## src/rtl/syml_freq_count.sv

```systemverilog
// rtl/syml_freq_count.sv - symbol frequency counter: builds a distinct-symbol table, then streams (symbol, count) pairs
// Symbols are stored in allocation order, so valid entries are always the contiguous prefix [0, cnt_q).
module syml_freq_count #(
    parameter int MAX_SYML = 20,
    parameter int FREQ_W   = 8
) (
    input  logic              clk,
    input  logic              reset,
    input  logic [7:0]        Data_in,
    input  logic              Data_valid,
    input  logic              Data_last,
    output logic              Data_ready,
    output logic [7:0]        Syml,
    output logic [FREQ_W-1:0] Freq,
    output logic              Syml_pulse,
    output logic              fdone,
    output logic              Ovf
);

    localparam int CW = $clog2(MAX_SYML + 1);

    typedef enum logic [1:0] {
        S_IDLE,
        S_COUNT,
        S_EMIT,
        S_DONE
    } state_t;

    state_t              state_q, state_d;
    logic [7:0]          syml_tab_q [MAX_SYML];
    logic [7:0]          syml_tab_d [MAX_SYML];
    logic [FREQ_W-1:0]   freq_tab_q [MAX_SYML];
    logic [FREQ_W-1:0]   freq_tab_d [MAX_SYML];
    logic [MAX_SYML-1:0] valid_q, valid_d;
    logic [CW-1:0]       cnt_q, cnt_d;
    logic [CW-1:0]       idx_q, idx_d;

    logic                ready_q, ready_d;
    logic [7:0]          syml_q, syml_d;
    logic [FREQ_W-1:0]   freq_q, freq_d;
    logic                pulse_q, pulse_d;
    logic                done_q, done_d;
    logic                ovf_q, ovf_d;

    logic                hit;
    logic [CW-1:0]       hit_idx;
    logic                accept;

    assign accept = Data_valid && ready_q;

    // Parallel match against every valid entry; at most one can hit.
    always_comb begin
        hit     = 1'b0;
        hit_idx = '0;
        for (int i = 0; i < MAX_SYML; i++) begin
            if (valid_q[i] && (syml_tab_q[i] == Data_in) && !hit) begin
                hit     = 1'b1;
                hit_idx = CW'(i);
            end
        end
    end

    always_comb begin
        state_d    = state_q;
        syml_tab_d = syml_tab_q;
        freq_tab_d = freq_tab_q;
        valid_d    = valid_q;
        cnt_d      = cnt_q;
        idx_d      = idx_q;
        ready_d    = ready_q;
        syml_d     = '0;
        freq_d     = '0;
        pulse_d    = 1'b0;
        done_d     = done_q;
        ovf_d      = ovf_q;

        case (state_q)
            S_IDLE, S_COUNT: begin
                if (accept) begin
                    if (hit) begin
                        if (freq_tab_q[hit_idx] != {FREQ_W{1'b1}}) begin
                            freq_tab_d[hit_idx] = freq_tab_q[hit_idx] + 1'b1;
                        end
                    end else if (cnt_q < CW'(MAX_SYML)) begin
                        syml_tab_d[cnt_q] = Data_in;
                        freq_tab_d[cnt_q] = FREQ_W'(1);
                        valid_d[cnt_q]    = 1'b1;
                        cnt_d             = cnt_q + 1'b1;
                    end else begin
                        ovf_d = 1'b1;
                    end
                    if (Data_last) begin
                        state_d = S_EMIT;
                        ready_d = 1'b0;
                        idx_d   = '0;
                    end else begin
                        state_d = S_COUNT;
                    end
                end
            end
            S_EMIT: begin
                if (idx_q < cnt_q) begin
                    syml_d  = syml_tab_q[idx_q];
                    freq_d  = freq_tab_q[idx_q];
                    pulse_d = 1'b1;
                    idx_d   = idx_q + 1'b1;
                end else begin
                    state_d = S_DONE;
                    done_d  = 1'b1;
                end
            end
            default: begin
                state_d = S_DONE;
            end
        endcase
    end

    always_ff @(posedge clk or negedge reset) begin
        if (!reset) begin
            state_q <= S_IDLE;
            for (int i = 0; i < MAX_SYML; i++) begin
                syml_tab_q[i] <= '0;
                freq_tab_q[i] <= '0;
            end
            valid_q <= '0;
            cnt_q   <= '0;
            idx_q   <= '0;
            ready_q <= 1'b1;
            syml_q  <= '0;
            freq_q  <= '0;
            pulse_q <= 1'b0;
            done_q  <= 1'b0;
            ovf_q   <= 1'b0;
        end else begin
            state_q    <= state_d;
            syml_tab_q <= syml_tab_d;
            freq_tab_q <= freq_tab_d;
            valid_q    <= valid_d;
            cnt_q      <= cnt_d;
            idx_q      <= idx_d;
            ready_q    <= ready_d;
            syml_q     <= syml_d;
            freq_q     <= freq_d;
            pulse_q    <= pulse_d;
            done_q     <= done_d;
            ovf_q      <= ovf_d;
        end
    end

    assign Data_ready = ready_q;
    assign Syml       = syml_q;
    assign Freq       = freq_q;
    assign Syml_pulse = pulse_q;
    assign fdone      = done_q;
    assign Ovf        = ovf_q;

endmodule
```

## config.mk

```make
export PLATFORM = ihp-sg13g2
export DESIGN_NAME = syml_freq_count
export DESIGN_NICKNAME = d
export VERILOG_FILES = /design/src/rtl/syml_freq_count.sv
export SDC_FILE = /design/constraint.sdc
export NUM_CORES = 1
export LEC_CHECK = 0
export ABC_AREA = 1
export BUFFER_PORTS_ARGS = -buffer_cell sg13g2_buf_2
export CORE_ASPECT_RATIO = 1.25
export CORE_UTILIZATION = 50
export DETAILED_ROUTE_END_ITERATION = 16
export GPL_ROUTABILITY_DRIVEN = 0
export PLACE_DENSITY = 0.67
export REMOVE_ABC_BUFFERS = 1
export SYNTH_ARGS = -nofsm -noshare
export SYNTH_HDL_FRONTEND = slang
export SYNTH_SLANG_ARGS = --single-unit
```

## constraint.sdc

```tcl
create_clock -name clk -period 11.7 [get_ports clk]
set_input_delay 2.34 -clock clk [delete_from_list [all_inputs] [get_ports clk]]
set_output_delay 2.34 -clock clk [all_outputs]
set_load 0.02 [all_outputs]
```

==> results of run 1 <==
## layer usage
metal / vias to the layer above / global-route usage / wire, µm / share of wire
Metal5: - / 0 / 267 / 0.0022
Metal4: 44 / 0.02241 / 15190 / 0.12
Metal3: 1776 / 0.1910 / 49970 / 0.41
Metal2: 12150 / 0.3406 / 57650 / 0.47
Metal1: 11820 / - / - / -
## cells in the mapped netlist
library cell	n
nor2_2	6
xor2_1	60
buf_2	17
dlygate4sd1_1	1
buf_1	169
nand2_2	437
nand2_1	526
mux2_1	3
nor2b_1	41
o21ai_1	414
nand2b_1	68
nor2_1	152
or3_1	2
nand2b_2	41
inv_2	10
buf_16	3
inv_4	3
nand4_1	29
a21oi_1	199
nand3_1	255
dfrbpq_1	372
or2_1	1
buf_8	55
and2_1	2
nor3_1	43
buf_4	70
a22oi_1	88
a221oi_1	19
xnor2_1	45
inv_8	5
and2_2	1
and3_1	5
dlygate4sd2_1	3
inv_1	212
nor2b_2	1
a21oi_2	1
nor4_1	28
a21o_1	30
nand3b_1	10
nor3_2	26
## cell type report
class,instances,area [µm²],area share
Clock buffer,57,2586,0.05284
Clock inverter,1,10.89,0.0002225
Inverter,230,1350,0.02759
Multi-Input combinational cell,2533,24110,0.4928
Sequential cell,372,18220,0.3725
Timing Repair Buffer,357,2647,0.05410
## power groups by stage
stage / sequential (µW) / combinational [µW] / clock, µW
final: 1710 / 88.8 / 1110
after CTS: 1710 / 87.0 / 1110
after global routing: 1710 / 95.5 / 1150
after floorplan: 1730 / 33.2 / 0
after global placement: 1730 / 84.9 / 0
after detailed placement: 1730 / 86.6 / 0
## final timing paths
check,to,slack (ns),cells past startpoint
min in group asynchronous,freq_tab_q[137],2.33,1
hold reg to reg,Ovf,0.28,1
setup reg to reg,freq_tab_q[75],5.85,34
max in group asynchronous,syml_tab_q[87],7.06,11
setup / recovery,freq_tab_q[75],3.47,36
hold / removal,Ovf,0.28,1
## stage by stage
step	util	hold slack, ns	instance area, µm²
detailed placement	0.4943	0.2789	46330
floorplan	-	0.2631	43690
global placement	0.4943	0.2715	46330
global route	0.5220	0.2998	48930
CTS	0.5220	0.2859	48930
finish	0.5220	0.2802	48930
## critical path, delay by kind of cell
kind	cells	cell delay [ns]
AND/OR/NAND/NOR	26	4.03
buffers and inverters	9	1.88
AO/OA/AOI/OAI	1	0.14
## state kept, by name, summed over array words and instances, names as in the netlist, 2 cells and up
| signal | count |
|---|---|
| Freq | 8 |
| Syml | 8 |
| cnt_q | 5 |
| freq_tab_q | 160 |
| idx_q | 5 |
| state_q | 2 |
| syml_tab_q | 160 |
| valid_q | 20 |
## logic make-up (layout without fill, tap and decap cells)
| logic type | after synthesis | in the layout | share of synthesized area |
|---|---|---|---|
| mux | 3 | 3 | 0.001144 |
| compound gates | 751 | 751 | 0.1511 |
| buf+inv | 548 | 645 | 0.1101 |
| flops | 372 | 372 | 0.3831 |
| xor+xnor | 105 | 105 | 0.03204 |
| simple gates | 1674 | 1674 | 0.3225 |
## placed cells by master, fill, tap and decap left out, drive strengths merged
cell type,Yosys,routed
and3,5,5
or3,2,2
mux2,3,3
nand2b,109,109
dfrbpq,372,372
or2,1,1
o21ai,414,414
nand4,29,29
inv,230,231
a21o,30,30
a21oi,200,200
nand2,963,963
a22oi,88,88
buf,314,414
nor2,158,158
and2,3,3
nand3,255,255
nand3b,10,10
nor3,69,69
xor2,60,60
nor2b,42,42
nor4,28,28
xnor2,45,45
a221oi,19,19
==> metrics, run 1 <==
outcome finished, final reports clean; Final Cycle Share 0.7030; clk sinks 372; PortBufs 31; vias 25790; Synth area leaders dfrbpq_1 38%, nand2_2 10%, nand2_1 8.0%, o21ai_1 7.9%, nand3_1 4.9%; most used cell, CP nand3_1; #FFs+latches synth 372; fill cell count approximately 5400; Psw 463.9 µW; maximum VDD drop 2229 µV; P_leak 3.036 µW; final setup violating endpoints 0; Slew HR 0.7249; clock tree root buffer cell buf_16; initial cell density of the core 0.5075; slowest CP cell nand3_1; synthesized area per cell approximately 14 µm²; global-route wire length before repair around 180 mm; hold path start Ovf; initial antenna violation count 0; Hold WC Path Type flip-flop to flip-flop; min Tclk post-route ~8.2 ns; Non-Filler Instances 3550; RSZ-0062 raised after global routing no; Least-Margin Pin Slew 0.6898 ns; critical path required time 11.88 ns; max-slew violation count 0; Hold-fix buffers, CTS 0; vias in the first global route 24030; Layout area overhead 2.849%; clock-pin slew on the worst setup and hold paths 0.02 ns; Worst-Skew Late Latency 0.30 ns; Yosys top cell area share 0.3831; Cells after DPL 3492; Final TNS setup 0 ns; switching portion of total power 0.1594; Flop pwr share 0.589; core area ~94000 µm²; Setup Skew between 0.01 and 0.015 ns; max-fanout violation count 0; total die area 118100 µm²; crit path from Data_in[7]; die height 379.9 µm; Netlist cell types 40; sequential fraction of the synthesis area 0.3831; Cells after Synth 3453; Post-route DRC 0; post-cts sizing count 0; CTS Buf Count 56; NumNets Final 3562; setup ws final 3.475 ns; HPWL after DPL 98.04 mm; largest net degree at the start of global routing 9; tap cells 0; final hold viol count 0; crit path capture type flip-flop; htree depth 3; GRT Overall Usage 0.1338; Post-CTS Setup Bufs 0; clk buf depth 3; RR Startpoint syml_tab_q[159]; WP data arrival roughly 8.4 ns; per-cell routed wire length between 30 and 40 µm; YS warnings 1; gr ovfl total 0; I/O pin cnt 32; fmax ~120 MHz; Max-Cap Viols 0; n_diodes 0; Overall Power 2910 µW; DR vias/cell 7.265; kind of critical path input port to flip-flop; DRT Pass-1 Iters 5; Cell Rows 90; Startpoint Class input port; layout cell share with drive strength beyond 1 0.1746; CP max FO 8; synthesized area roughly 48000 µm²; Initial DRC Count 2656; Post-Place Setup Slack 3.388 ns; chip width roughly 310 µm; CP peak stage delay 0.32 ns; Synth area leader dfrbpq_1; pwr dens a little under 60 nW/µm²; clock share of power 0.381; Pint 2443 µW; Routed Antenna Nets 0; CTS tree built; Post-Route WL between 100 and 150 mm; Combinational Power Share 0.031
(Power assumes the default switching activity.)
==> run 2: changes to the inputs <==
ABC_AREA = 0   (was 1)
PLACE_DENSITY = 0.7   (was 0.67)
clock period = 7.3 ns   (was 11.7 ns; I/O delays follow)
==> run 2 against run 1 <==
Against the previous run:
- sequential power increased by 63%
- clock power increased by 59%
- worst setup slack got worse by 2.7 ns
- clock skew decreased by 0.0062 ns
- critical path type unchanged
- largest cell class unchanged
- highest routed layer unchanged
==> metrics, run 2 <==
outcome finished, final reports clean; R2R Setup Slk ~2.3 ns; HPWL after DPL 73.38 mm; Metal4 wire len 8.188 mm; Main synth FF type dfrbpq_1; Metal3 Routed Length between 30 and 40 mm; slowest CP cell nand4_1; DRT Metal2 WL 47.36 mm; Post-Route WL 93.62 mm; PortBufs 31; per-cell routed wire length 42.77 µm; Cell Rows 84; Least-Margin Pin Slew 0.7543 ns; chip width 292.9 µm; DR vias/cell between 8 and 9; pwr dens 127.2 nW/µm²; crit path from Data_in[4]; Cells after Synth 2114; Initial DRC Count 1610; clock tree root buffer cell buf_16; fin area between 40000 and 50000 µm²; sequential fraction of the synthesis area 0.4383; total die area 104700 µm²; P_leak 2.712 µW; htree depth 3; CTS tree built; core area between 80000 and 90000 µm²; crit path capture type flip-flop; YS warnings 1; GRT Overall Usage 0.1153; n_diodes 0; synthesized area 41580 µm²; placed cell areas 39790 µm²; CP max FO 8; CP peak stage delay 0.54 ns; WHS 0.2805 ns; max-slew violation count 0; I/O pin cnt 32; Startpoint Class input port; R2R depth 22; die height between 300 and 400 µm; DRT Pass-1 Iters 5; clk buf depth 3; initial cell density of the core 0.5090; most common cell after layout, fill and taps aside dfrbpq_1; largest net degree at the start of global routing 9; #FFs+latches synth 372; Routed Antenna Nets 0; Final Cycle Share 0.8902; critical path required time ~7.4 ns; RR Startpoint syml_tab_q[158]; worst reg2reg endpoint freq_tab_q[63]; global-route wire length before repair 138.3 mm; biggest regs freq_tab_q (160), syml_tab_q (160), valid_q (20); clock-pin slew on the worst setup and hold paths 0.03 ns; max-fanout violation count 0; Setup Skew 0.006954 ns; final hold viol count 0; CTS Buf Count 56; initial antenna violation count 0; Final TNS setup 0 ns; Worst-Skew Late Latency 0.28 ns; clk sinks 372; fmax approximately 150 MHz; Post-CTS Setup Bufs 0; top-count cell post-synth dfrbpq_1; CP Capture Point freq_tab_q[63]; Layout area overhead 1.929%; Max-Cap Viols 0; NumNets Final 2201; Synth area leader dfrbpq_1; RSZ-0062 raised after global routing no; kind of critical path input port to flip-flop; Hold-fix buffers, CTS 0; tap cells 0; Synth area leaders dfrbpq_1 44%, mux4_1 10%, mux2_1 8.4%, o21ai_1 5.9%, xnor2_1 3.0%; Netlist cell types 39; Post-route DRC 0; Hold WC Path Type flip-flop to flip-flop; vias in the first global route 17400; final setup violating endpoints 0; synthesized area per cell 19.67 µm²; most frequent cells in the layout 372 x dfrbpq_1, 271 x o21ai_1, 233 x buf_1, 193 x mux2_1, 144 x nand2_1; post-cts sizing count 0; most used cell, CP buf_1; layout cell share with drive strength beyond 1 0.06213; Slew HR 0.6992; top post-synthesis cells by count 372 x dfrbpq_1, 271 x o21ai_1, 193 x mux2_1; Yosys top cell area share 0.4383; min Tclk post-route 6.498 ns; vias between 15000 and 20000; gr ovfl total 0; maximum VDD drop about 2700 µV; WP data arrival 6.63 ns; hold path start fdone
run 2: worst min-delay path by stage:
| stage | to | slack [ns] | cells past startpoint |
|---|---|---|---|
| after global placement | fdone | 0.27 | 1 |
| after global routing | fdone | 0.30 | 1 |
| after CTS | fdone | 0.28 | 1 |
| final | fdone | 0.28 | 1 |
| after floorplan | valid_q[10] | 0.26 | 1 |
| after detailed placement | fdone | 0.28 | 1 |
run 2: cells by family after synthesis:
| logic type | after synthesis | synth area share |
|---|---|---|
| and+or+nand+nor | 564 | 0.1286 |
| AOI/OAI and AO/OA | 375 | 0.08663 |
| DFF | 372 | 0.4383 |
| buffers and inverters | 332 | 0.1023 |
| muxes | 304 | 0.1859 |
| xor gates and xnor gates | 167 | 0.05830 |
run 2: cell type report:
type / count / area, µm²
repair buffers: 269 / 2023
flip-flops and latches: 372 / 18220
inverters: 80 / 435.5
clock inverters: 1 / 10.89
clock buffers: 57 / 2586
fillers: 4378 / 39310
multi-input cells: 1410 / 19110
run 2: power breakdown:
group / total, µW / internal (µW) / switching (µW)
combinational: 851 / 553 / 297
sequential: 2780 / 2770 / 10.5
clock: 1760 / 1140 / 618
total: 5390 / 4460 / 925
run 2: critical path: cells and delay by family:
| family | cells | cell delay, ns |
|---|---|---|
| and+or+nand+nor | 10 | 2.48 |
| xor gates and xnor gates | 1 | 0.19 |
| AOI/OAI and AO/OA | 4 | 0.58 |
| buffers and inverters | 10 | 1.92 |
run 2: stage by stage:
stage	instances	util	setup slack, ns	power [µW]
finish	2189	0.5188	0.8015	5390
floorplan	1862	-	0.7616	3702
detailed placement	2131	0.4871	0.7182	3650
global route	2189	0.5188	0.5413	5479
CTS	2189	0.5188	1.023	5377
global placement	2131	0.4871	0.9601	3643
run 2: metal layers:
layer,vias to the layer above,share of wire,track usage
Metal5,-,0.00063,0
Metal2,8756,0.51,0.3010
Metal4,9,0.087,0.009890
Metal1,8043,-,-
Metal3,968,0.41,0.1644
==> run 3: changes to the inputs <==
GPL_TIMING_DRIVEN = 0   (was unset)
SKIP_LAST_GASP = 1   (was unset)
==> run 3 against run 2 <==
Against the previous run:
- critical path depth is 7 higher
- wire length is 4.9% higher
- sequential share of layout area is 0.33 points lower
- worst hold slack worse by 0.0011 ns
- cell area is 0.76% higher
- non-clock buffer count is 39 higher
- final cell count is 1.8% higher
==> metrics, run 3 (synthesis gave the netlist of run 2 again) <==
outcome finished, final reports clean; Hold-fix buffers, CTS 0; slowest CP cell and4_1; die height 357.4 µm; Final TNS setup 0 ns; fmax 140.4 MHz; vias ~18000; Bufs and invs on worst path 17; max-slew violation count 0; fin util 0.5228; htree depth 3; Combinational Power Share 0.165; register area 18220 µm²; Psw 961.0 µW; n_diodes 0; min Tclk post-route 7.121 ns; initial antenna violation count 0; tap cells 0; Non-Filler Instances 2228; uppermost layer routed Metal5; CP peak stage delay 0.29 ns; pwr dens 127.2 nW/µm²; P_leak 2.710 µW; final hold viol count 0; CP max FO 8; R2R Setup Slk ~1.8 ns; Post-Route WL a little under 100 mm; Pint between 4000 and 5000 µW; layout cell share with drive strength beyond 1 0.06822; placed cell areas about 40000 µm²; crit path capture type flip-flop; Flop pwr share 0.512; area of the multi-input gates 19110 µm²; maximum VDD drop 2523 µV; CTS Buf Count 56; Hold WC Path Type flip-flop to flip-flop; gr ovfl total 0; kind of critical path input port to flip-flop; I/O pin cnt 32; WP data arrival 7.27 ns; biggest regs freq_tab_q (160), syml_tab_q (160), valid_q (20); total die area 104700 µm²; clock share of power 0.323; Slew HR 0.6813; Metal4 wire len 10.57 mm; Setup Skew 0.01256 ns; final setup violating endpoints 0; clk sinks 372; Layout area overhead 2.705%; chip width 292.9 µm; vias in the first global route 17610; Cell Rows 84; global-route wire length before repair 142.7 mm; NumNets Final 2240; GRT Overall Usage 0.1205; CTS tree built; switching portion of total power 0.1769; initial cell density of the core 0.5090; fill cell count around 4300; critical path required time about 7.5 ns; Final Cycle Share 0.9755; Post-route DRC 0; Max-Cap Viols 0; most frequent cells in the layout 372 x dfrbpq_1, 271 x o21ai_1, 257 x buf_1, 193 x mux2_1, 144 x nand2_1; Initial DRC Count 1861; clock-pin slew on the worst setup and hold paths roughly 0.02 ns; core area 81690 µm²; DRT Pass-1 Iters 6; PortBufs 31; Metal3 Routed Length 39.80 mm; Cells after DPL 2162; max-fanout violation count 0; Routed Antenna Nets 0; DR vias/cell 8.094; DRT Metal2 WL 47.56 mm; Startpoint Class input port; Overall Power 5433 µW; Worst-Skew Late Latency 0.28 ns; fin area between 40000 and 50000 µm²; most common cell after layout, fill and taps aside dfrbpq_1; CP delay by family, top buffers and inverters; per-cell routed wire length 44.06 µm; clock tree root buffer cell buf_16; largest net degree at the start of global routing 9; HPWL after DPL 76.90 mm; Least-Margin Pin Slew between 0.7 and 0.8 ns; clk buf depth 3
-- run 3: cell types whose count changed in the layout (fill, tap and decap cells not counted) --
cell,before,now
buf_2,35,48
buf_4,1,3
or2_1,23,22
or2_2,0,1
buf_1,233,257
-- run 3: final cells by class --
class / instances / area share
Inverter: 80 / 0.01020
Sequential cell: 372 / 0.4267
Timing Repair Buffer: 308 / 0.05489
Clock inverter: 1 / 0.0002549
Multi-Input combinational cell: 1410 / 0.4474
Clock buffer: 57 / 0.06054
-- run 3: path summary, 6_finish.rpt --
| check | start | depth (start not counted) | endpoint |
|---|---|---|---|
| hold / removal | valid_q[3] | 1 | valid_q[3] |
| hold reg to reg | valid_q[3] | 1 | valid_q[3] |
| max in group asynchronous | reset | 7 | Freq[2] |
| setup / recovery | Data_in[0] | 32 | freq_tab_q[26] |
| setup reg to reg | syml_tab_q[77] | 27 | freq_tab_q[26] |
| min in group asynchronous | reset | 3 | syml_tab_q[95] |
-- run 3: layer usage --
layer / vias up / GRT usage
Metal3: 1078 / 0.1732
Metal5: - / 0
Metal2: 8786 / 0.3063
Metal1: 8129 / -
Metal4: 41 / 0.01654
-- run 3: per-stage QoR --
step           worst slack (ns)  hold slack [ns]
2_1_floorplan            0.7616           0.2613
3_3_place_gp             -3.229           0.2735
3_5_place_dp             -1.155           0.2748
4_1_cts                 0.05981           0.2812
5_1_grt              -0.0005933           0.2929
6_report                 0.1792           0.2794
-- run 3: power by group through the flow --
stage               clock network [µW]  registers, µW  logic, µW
global placement                     0           2990       1030
floorplan                            0           2910        789
finish                            1760           2780        895
CTS                               1750           2780        890
detailed placement                   0           2800        890
global route                      1820           2780        922
-- run 3: what timing repair did --
action	in CTS	in global routing
setup buffers	4	6
resized for setup	9	9
endpoints found under the setup margin	149	50
pin swaps	2	2
